File: src/rtl/cp0_unit.sv
// Coprocessor-0 for the M stage: SR/Cause/EPC/PRId, exception/interrupt request, mfc0/mtc0, eret.
// Optional macro CP0_BADVADDR_EN adds input BadAddrIn and the read-only BadVAddr register (reg 8).
module cp0_unit #(
    parameter logic [31:0] PRID_VALUE = 32'h2022_0701,
    parameter int          HWINT_W    = 6
) (
    input  logic               clk,
    input  logic               reset,
    input  logic               en,
    input  logic [4:0]         CP0Addr,
    input  logic [31:0]        CP0In,
    output logic [31:0]        CP0Out,
    input  logic [31:0]        VPC,
    input  logic               BDIn,
    input  logic [4:0]         ExcCodeIn,
    input  logic [HWINT_W-1:0] HWInt,
    input  logic               EXLClr,
    output logic [31:0]        EPCOut,
`ifdef CP0_BADVADDR_EN
    input  logic [31:0]        BadAddrIn,
`endif
    output logic               Req
);

    logic [HWINT_W-1:0] im;
    logic               exl;
    logic               ie;
    logic               bd;
    logic [HWINT_W-1:0] ip;
    logic [4:0]         exc_code;
    logic [31:0]        epc;
`ifdef CP0_BADVADDR_EN
    logic [31:0]        badvaddr;
`endif

    logic               int_req;
    logic               exc_req;
    logic [31:0]        sr_val;
    logic [31:0]        cause_val;

    function automatic logic [31:0] word_align(input logic [31:0] a);
        return a & ~32'h3;
    endfunction

    // Requests are judged against the live interrupt lines, not the latched Cause.IP.
    assign int_req = (|(HWInt & im)) & ie & ~exl;
    assign exc_req = (ExcCodeIn != 5'd0) & ~exl;
    assign Req     = ~reset & (int_req | exc_req);
    assign EPCOut  = epc;

    always_comb begin
        sr_val                 = '0;
        sr_val[10 +: HWINT_W]  = im;
        sr_val[1]              = exl;
        sr_val[0]              = ie;
        cause_val              = '0;
        cause_val[31]          = bd;
        cause_val[10 +: HWINT_W] = ip;
        cause_val[6:2]         = exc_code;
    end

    always_comb begin
        CP0Out = '0;
        case (CP0Addr)
            5'd12:   CP0Out = sr_val;
            5'd13:   CP0Out = cause_val;
            5'd14:   CP0Out = epc;
            5'd15:   CP0Out = PRID_VALUE;
`ifdef CP0_BADVADDR_EN
            5'd8:    CP0Out = badvaddr;
`endif
            default: CP0Out = '0;
        endcase
    end

    always_ff @(posedge clk) begin
        if (reset) begin
            im       <= '0;
            exl      <= 1'b0;
            ie       <= 1'b0;
            bd       <= 1'b0;
            ip       <= '0;
            exc_code <= '0;
            epc      <= '0;
`ifdef CP0_BADVADDR_EN
            badvaddr <= '0;
`endif
        end else begin
            ip <= HWInt;
            if (Req) begin
                // A taken request overrides any mtc0 or eret in the same cycle.
                exl      <= 1'b1;
                bd       <= BDIn;
                exc_code <= int_req ? 5'd0 : ExcCodeIn;
                epc      <= word_align(BDIn ? VPC - 32'd4 : VPC);
`ifdef CP0_BADVADDR_EN
                if (!int_req && (ExcCodeIn == 5'd4 || ExcCodeIn == 5'd5))
                    badvaddr <= BadAddrIn;
`endif
            end else begin
                if (en) begin
                    case (CP0Addr)
                        5'd12: begin
                            im  <= CP0In[10 +: HWINT_W];
                            exl <= CP0In[1];
                            ie  <= CP0In[0];
                        end
                        5'd14:   epc <= word_align(CP0In);
                        default: ;
                    endcase
                end
                if (EXLClr)
                    exl <= 1'b0;
            end
        end
    end

endmodule

File: config.mk
export PLATFORM = asap7
export DESIGN_NAME = cp0_unit
export DESIGN_NICKNAME = d
export VERILOG_FILES = /design/src/rtl/cp0_unit.sv
export SDC_FILE = /design/constraint.sdc
export NUM_CORES = 1
export LEC_CHECK = 0
export BUFFER_PORTS_ARGS = -buffer_cell BUFx4_ASAP7_75t_R
export CAP_MARGIN = 40
export CORE_ASPECT_RATIO = 0.75
export CORE_MARGIN = 3
export CORE_UTILIZATION = 40
export CORNER = BC
export DETAILED_ROUTE_END_ITERATION = 12
export GPL_ROUTABILITY_DRIVEN = 0
export PLACE_DENSITY = 0.77
export RECOVER_POWER = 100
export SKIP_CTS_REPAIR_TIMING = 1
export SYNTH_ARGS = -nofsm -noshare
export SYNTH_HDL_FRONTEND = slang
export SYNTH_SLANG_ARGS = --single-unit
File: constraint.sdc
# times in ps, capacitances in fF
create_clock -name clk -period 300 [get_ports clk]
set_input_delay 45 -clock clk [delete_from_list [all_inputs] [get_ports clk]]
set_output_delay 45 -clock clk [all_outputs]
set_load 5 [all_outputs]
==> impl_results.md, run 1 <==
* Sequential area share after synthesis at 0.293
* Maximum clock path buffer count at 2
* Hold Violations, Final at 0
* Max FO, Critical Path at 10
* Largest net degree at the start of global routing at 31
* Drt total wl at 1620 µm
* H-tree depth at 2
* Most frequent cells in the layout: 148 x BUFx4, 50 x DFFHQNx1, 45 x INVx1
* Diodes inserted at 0
* Overall power at 0.682 mW
* Endpoints failing setup at 0
* Core ar. at about 120 µm²
* Syn avg cell area at 0.127 µm²
* R2r setup slk at 69 ps
* Initial DRT Pass Iterations at 4
* Max-Cap Viols at 0
* Number of global-route vias before repair at 3971
* Final Skew at 2.89 ps
* Yosys cell types at 27
* # port buffers at 145
* Leak at about 42 nW
* M3 Wirelength at between 500 and 600 µm
* Routed vias at 4287
* Final period util at 0.879
* Final HPWL DP at 1370 µm
* M4 WL at 294 µm
* Worst path required time at 255 ps
* Root Buffer: BUFx4
* CP cell instances: INVx1, AOI22x1, AO31x2, AO21x1, INVx1, BUFx4
* Gr ovfl total at 0
* Most common cell type on the critical path: INVx1
* # clock sinks at 50
* Die height at approximately 16 µm
* First-iteration detailed-routing DRC count at 103
* Worst-Margin Slew at 134 ps
* M2 WL at ~600 µm
* Highest cell delay on the worst timing path at 46 ps
* Setup repair after global routing missed its margin: no
* Residual DRC at 0
* Flops & latches, synth at 50
* Avg WL per Cell at 2.72 µm
* Max VDD drop at approximately 2900 µV
* First-pass GRT wire length at around 2400 µm
* Most common cell after layout, fill and taps aside: BUFx4
* WS Path Type: reg -> out
* Final nets at 611
* TritonCTS Buffers at 5
* CTS tree: done
* Post-Syn Area at 49.7 µm²
* Layout area overhead at 33.0%
* Cell Pwr Density at 10300 nW/µm²
* I/O pins at 150
* Slew Limit Fails at 0
* Worst Hold Class: in -> reg
* Status: completed
* Worst slew margin at 0.581
* Final min period at 264 ps
* Die footprint at 295 µm²
* GR Util All Layers at 0.0639
* Worst-path clk slew at roughly 21 ps
* Fillers at 633
* Post-Syn Instances at 392
* Routed Antenna Nets at 0
* Critical path arrival at 219 ps
* Synth warn at 1
* Clk Latency, worst-skew pair at between 40 and 50 ps
* Share of layout cells above drive strength 1 at 0.488
* Site Rows at 34
* Vias per cell at between 7 and 8
* Max Clock Freq at 3.79 GHz
* Setup TNS at 0 ps
* Slowest library cell on the worst path: DFFHQNx1
* CP endpoint kind: output pin
* Startpoint types: register
* Initial Util at 0.423
* Die width at 18.9 µm
==> through the flow <==
stage | cell area [µm²] | util | hold WS, ps | instances | setup slack, ps
2_1_floorplan | 49.7 | - | 46.3 | 393 | 56.9
3_3_place_gp | 65.3 | 0.556 | 47.5 | 587 | 28.6
3_5_place_dp | 65.3 | 0.556 | 48.5 | 587 | 28.0
4_1_cts | 66.3 | 0.564 | 17.1 | 595 | 36.2
5_1_grt | 66.1 | 0.562 | 16.5 | 595 | 30.0
6_report | 66.1 | 0.562 | 18.2 | 595 | 36.3
==> critical path, delay by kind of cell (launching register included) <==
family | cells | cell delay (ps)
buffers and inverters | 3 | 77
AO/OA/AOI/OAI | 3 | 48
flip-flops | 1 | 46
==> cells by family after synthesis <==
logic type / synth area share
AO/OA/AOI/OAI: 0.286
XOR/XNOR: 0.0910
buffers and inverters: 0.0822
flip-flops: 0.293
other: 0.000880
AND/OR/NAND/NOR: 0.246
==> cell type report <==
class | count | area, µm² | area share
multi-input combinational | 267 | 31.0 | 0.469
timing repair buffer | 155 | 15.5 | 0.235
sequential | 50 | 14.6 | 0.221
tap | 68 | 1.98 | 0.0300
inverter | 45 | 1.97 | 0.0298
clock buffer | 8 | 0.933 | 0.0141
tie | 2 | 0.0875 | 0.00132
==> worst paths after layout <==
kind,cells past startpoint,startpoint,to
hold / removal,2,HWInt[3],ip[3]
hold reg to reg,2,ie,ie
setup / recovery,6,im[3],Req
setup reg to reg,8,im[3],im[3]
==> where the power goes <==
part           switching, mW  internal [mW]  total [mW]
clock network         0.0807         0.0749       0.156
logic                  0.113          0.119       0.232
registers             0.0169          0.277       0.294
==> layer usage <==
layer | track usage | part of all wire
M4 | 0.0553 | 0.18
M2 | 0.132 | 0.36
M6 | 0 | 0
M3 | 0.0967 | 0.36
M7 | 0 | 0
M5 | 0.0354 | 0.093
==> sequential cells by signal, indices dropped and copies added (netlist names) <==
signal,flops
ie,1
EPCOut,30
im,6
bd,1
exc_code,5
exl,1
ip,6
==> synth_stat cells, drive strengths merged <==
cell    number  area (µm²)
XOR2        22        3.53
NOR2         8       0.700
NAND2       40        3.50
OA22         5       0.729
AOI211      27        4.72
XNOR2        6       0.991
OR3         27        2.36
AND5         1       0.117
BUF         29        2.11
AO31         1       0.233
OA222        1       0.175
INV         45        1.97
OAI21        9        1.05
TIELO        1      0.0437
OR4         12        1.22
AO21         3       0.262
OA211       36        4.20
OR2          6       0.525
OAI22       11        1.60
AOI22        3       0.437
OA21         8       0.816
AND3        22        1.92
AND2        11       0.962
OR5          7       0.816
AND4         1       0.102
DFFHQN      50        14.6
No activity file was read; power rests on OpenSTA's default activity.
==> inputs of run 2 (changes only) <==
--- a/config.mk
+++ b/config.mk
@@ -7,13 +7,15 @@
 export LEC_CHECK = 0
 export BUFFER_PORTS_ARGS = -buffer_cell BUFx4_ASAP7_75t_R
 export CAP_MARGIN = 40
+export CELL_PAD_IN_SITES_DETAIL_PLACEMENT = 1
+export CELL_PAD_IN_SITES_GLOBAL_PLACEMENT = 1
 export CORE_ASPECT_RATIO = 0.75
 export CORE_MARGIN = 3
-export CORE_UTILIZATION = 40
+export CORE_UTILIZATION = 38
 export CORNER = BC
 export DETAILED_ROUTE_END_ITERATION = 12
 export GPL_ROUTABILITY_DRIVEN = 0
-export PLACE_DENSITY = 0.77
+export PLACE_DENSITY = 0.91
 export RECOVER_POWER = 100
 export SKIP_CTS_REPAIR_TIMING = 1
 export SYNTH_ARGS = -nofsm -noshare
==> constraint.sdc (replaced) <==
# times in ps, capacitances in fF
create_clock -name clk -period 250 [get_ports clk]
set_input_delay 37.5 -clock clk [delete_from_list [all_inputs] [get_ports clk]]
set_output_delay 37.5 -clock clk [all_outputs]
set_load 5 [all_outputs]
==> impl_results.md, run 2 (synthesized netlist as in run 1, its figures left out) <==
* Status: completed
* Finished Cell Area at 67.4 µm² (+2.0%)
* Endpoints failing setup at 0 (unchanged)
* Worst path required time at 213 ps (-43 ps)
* Worst slew margin at 0.647 (+0.0657)
* Worst Slack Setup Final at 10.8 ps (-25.5 ps)
* Max reg flops at 30 (unchanged)
* Share of layout cells above drive strength 1 at 0.502 (+0.0142)
* Final HPWL DP at 1490 µm (+8.8%)
* Die height at 15.9 µm (+1.6%)
* Cell Pwr Density at 11900 nW/µm² (+15%)
* WS Path Type: in -> out
* # port buffers at 145 (unchanged)
* Largest net degree at the start of global routing at 31 (unchanged)
* # clock sinks at 50 (unchanged)
* Worst-Margin Slew at 113 ps (-21.0 ps)
* CP endpoint kind: output pin
* Site Rows at 35 (+2.9%)
* Final nets at 624 (+2.1%)
* Routed Antenna Nets at 0 (unchanged)
* Max-Cap Viols at 0 (unchanged)
* Initial Util at 0.399 (-0.0239)
* Max VDD drop at 3440 µV (+18%)
* Number of global-route vias before repair at 4245 (+6.9%)
* Max FO, Critical Path at 11 (+1)
* Root Buffer: BUFx4
* Top layer used by detailed routing: M5
* Residual DRC at 0 (unchanged)
* Most common cell after layout, fill and taps aside: BUFx4
* Hold Violations, Final at 0 (unchanged)
* Avg WL per Cell at 2.87 µm (+5.4%)
* Worst-path clk slew at 23 ps (+2 ps)
* H-tree depth at 2 (unchanged)
* Setup TNS at 0 ps (unchanged)
* Startpoint types: primary input
* M4 WL at 251 µm (-15%)
* Inst Count DP at 602 (+2.6%)
* GR Util All Layers at 0.0679 (+0.00399)
* Gr ovfl total at 0 (unchanged)
* Setup repair after global routing missed its margin: no
* Max Clock Freq at about 4.2 GHz
* TritonCTS Buffers at 5 (unchanged)
* Final period util at 0.957
* Clk Latency, worst-skew pair at 45 ps (about the same)
* Final Skew at 3.30 ps (+0.405 ps)
* CTS tree: done
* I/O pins at 150 (unchanged)
* Leak at 43.5 nW (+3.9%)
* R2r setup slk at 25 ps (-44 ps)
* Die footprint at 305 µm² (+3.4%)
* Critical path arrival at 202 ps (-17 ps)
* Final min period at about 240 ps
* Most frequent cells in the layout: 149 x BUFx4, 50 x DFFHQNx1, 45 x INVx1
* Post-route insts no fill at 610 (+2.5%)
* Routed vias at 4345 (+1.4%)
* Core ar. at 125 µm² (+6.0%)
* Place WS at -6.89 ps (-34.9 ps)
* M2 WL at 647 µm (+10%)
* Layout area overhead at 35.6%
* M3 Wirelength at 655 µm (+12%)
* Worst Hold Class: in -> reg
* Vias per cell at 7.12 (-1.1%)
* Maximum clock path buffer count at 2 (unchanged)
* Diodes inserted at 0 (unchanged)
* DP Area at 66.8 µm² (+2.2%)
* Final core occ at 0.541 (-0.0211)
* Die width at 19.2 µm (+1.8%)
* Slew Limit Fails at 0 (unchanged)
* Drt total wl at 1750 µm (+8.1%)
* First-pass GRT wire length at 2570 µm (+8.8%)
* Initial DRT Pass Iterations at 3 (-1)
* First-iteration detailed-routing DRC count at 118 (+15%)
==> run 2: area by class of cell <==
cell class              instances  area, µm²
inverters                      45       1.97
clock inverters                 2      0.146
tie cells                       2     0.0875
clock buffers                   6      0.627
multi-input cells             267       31.0
flip-flops and latches         50       14.6
well taps                      70       2.04
fillers                       889       57.1
repair buffers                168       16.9
==> run 2: power breakdown <==
part / internal [mW] / switching (mW) / total [mW]
clock network: 0.0624 / 0.103 / 0.166
registers: 0.333 / 0.0205 / 0.353
logic: 0.146 / 0.138 / 0.284
==> run 2: path summary, 6_finish.rpt <==
kind,from,endpoint,cells after the start
setup / recovery,CP0Addr[4],CP0Out[3],7
hold / removal,HWInt[3],ip[3],2
hold reg to reg,ie,ie,2
setup reg to reg,im[3],EPCOut[12],7
==> run 2: worst max-delay path: stages <==
cell and delay, ps:
BUFx4 16, INVx1 10, AND3x1 24, NAND2x1 21, OR2x2 42, OAI22x1 18
BUFx4 26
==> run 2: per-layer routing <==
| metal | GRT usage | vias to the layer above |
|---|---|---|
| M7 | 0 | - |
| M6 | 0 | 0 |
| M5 | 0.0428 | 0 |
| M4 | 0.0484 | 93 |
| M3 | 0.108 | 281 |
| M2 | 0.139 | 2293 |
| M1 | - | 1678 |
==> run 2: through the flow <==
stage	total power, mW	hold slack, ps
final	0.803	9.20
after global routing	0.827	7.96
after CTS	0.809	8.64
after detailed placement	0.652	48.7
after global placement	0.648	47.5
after floorplan	0.532	39.7
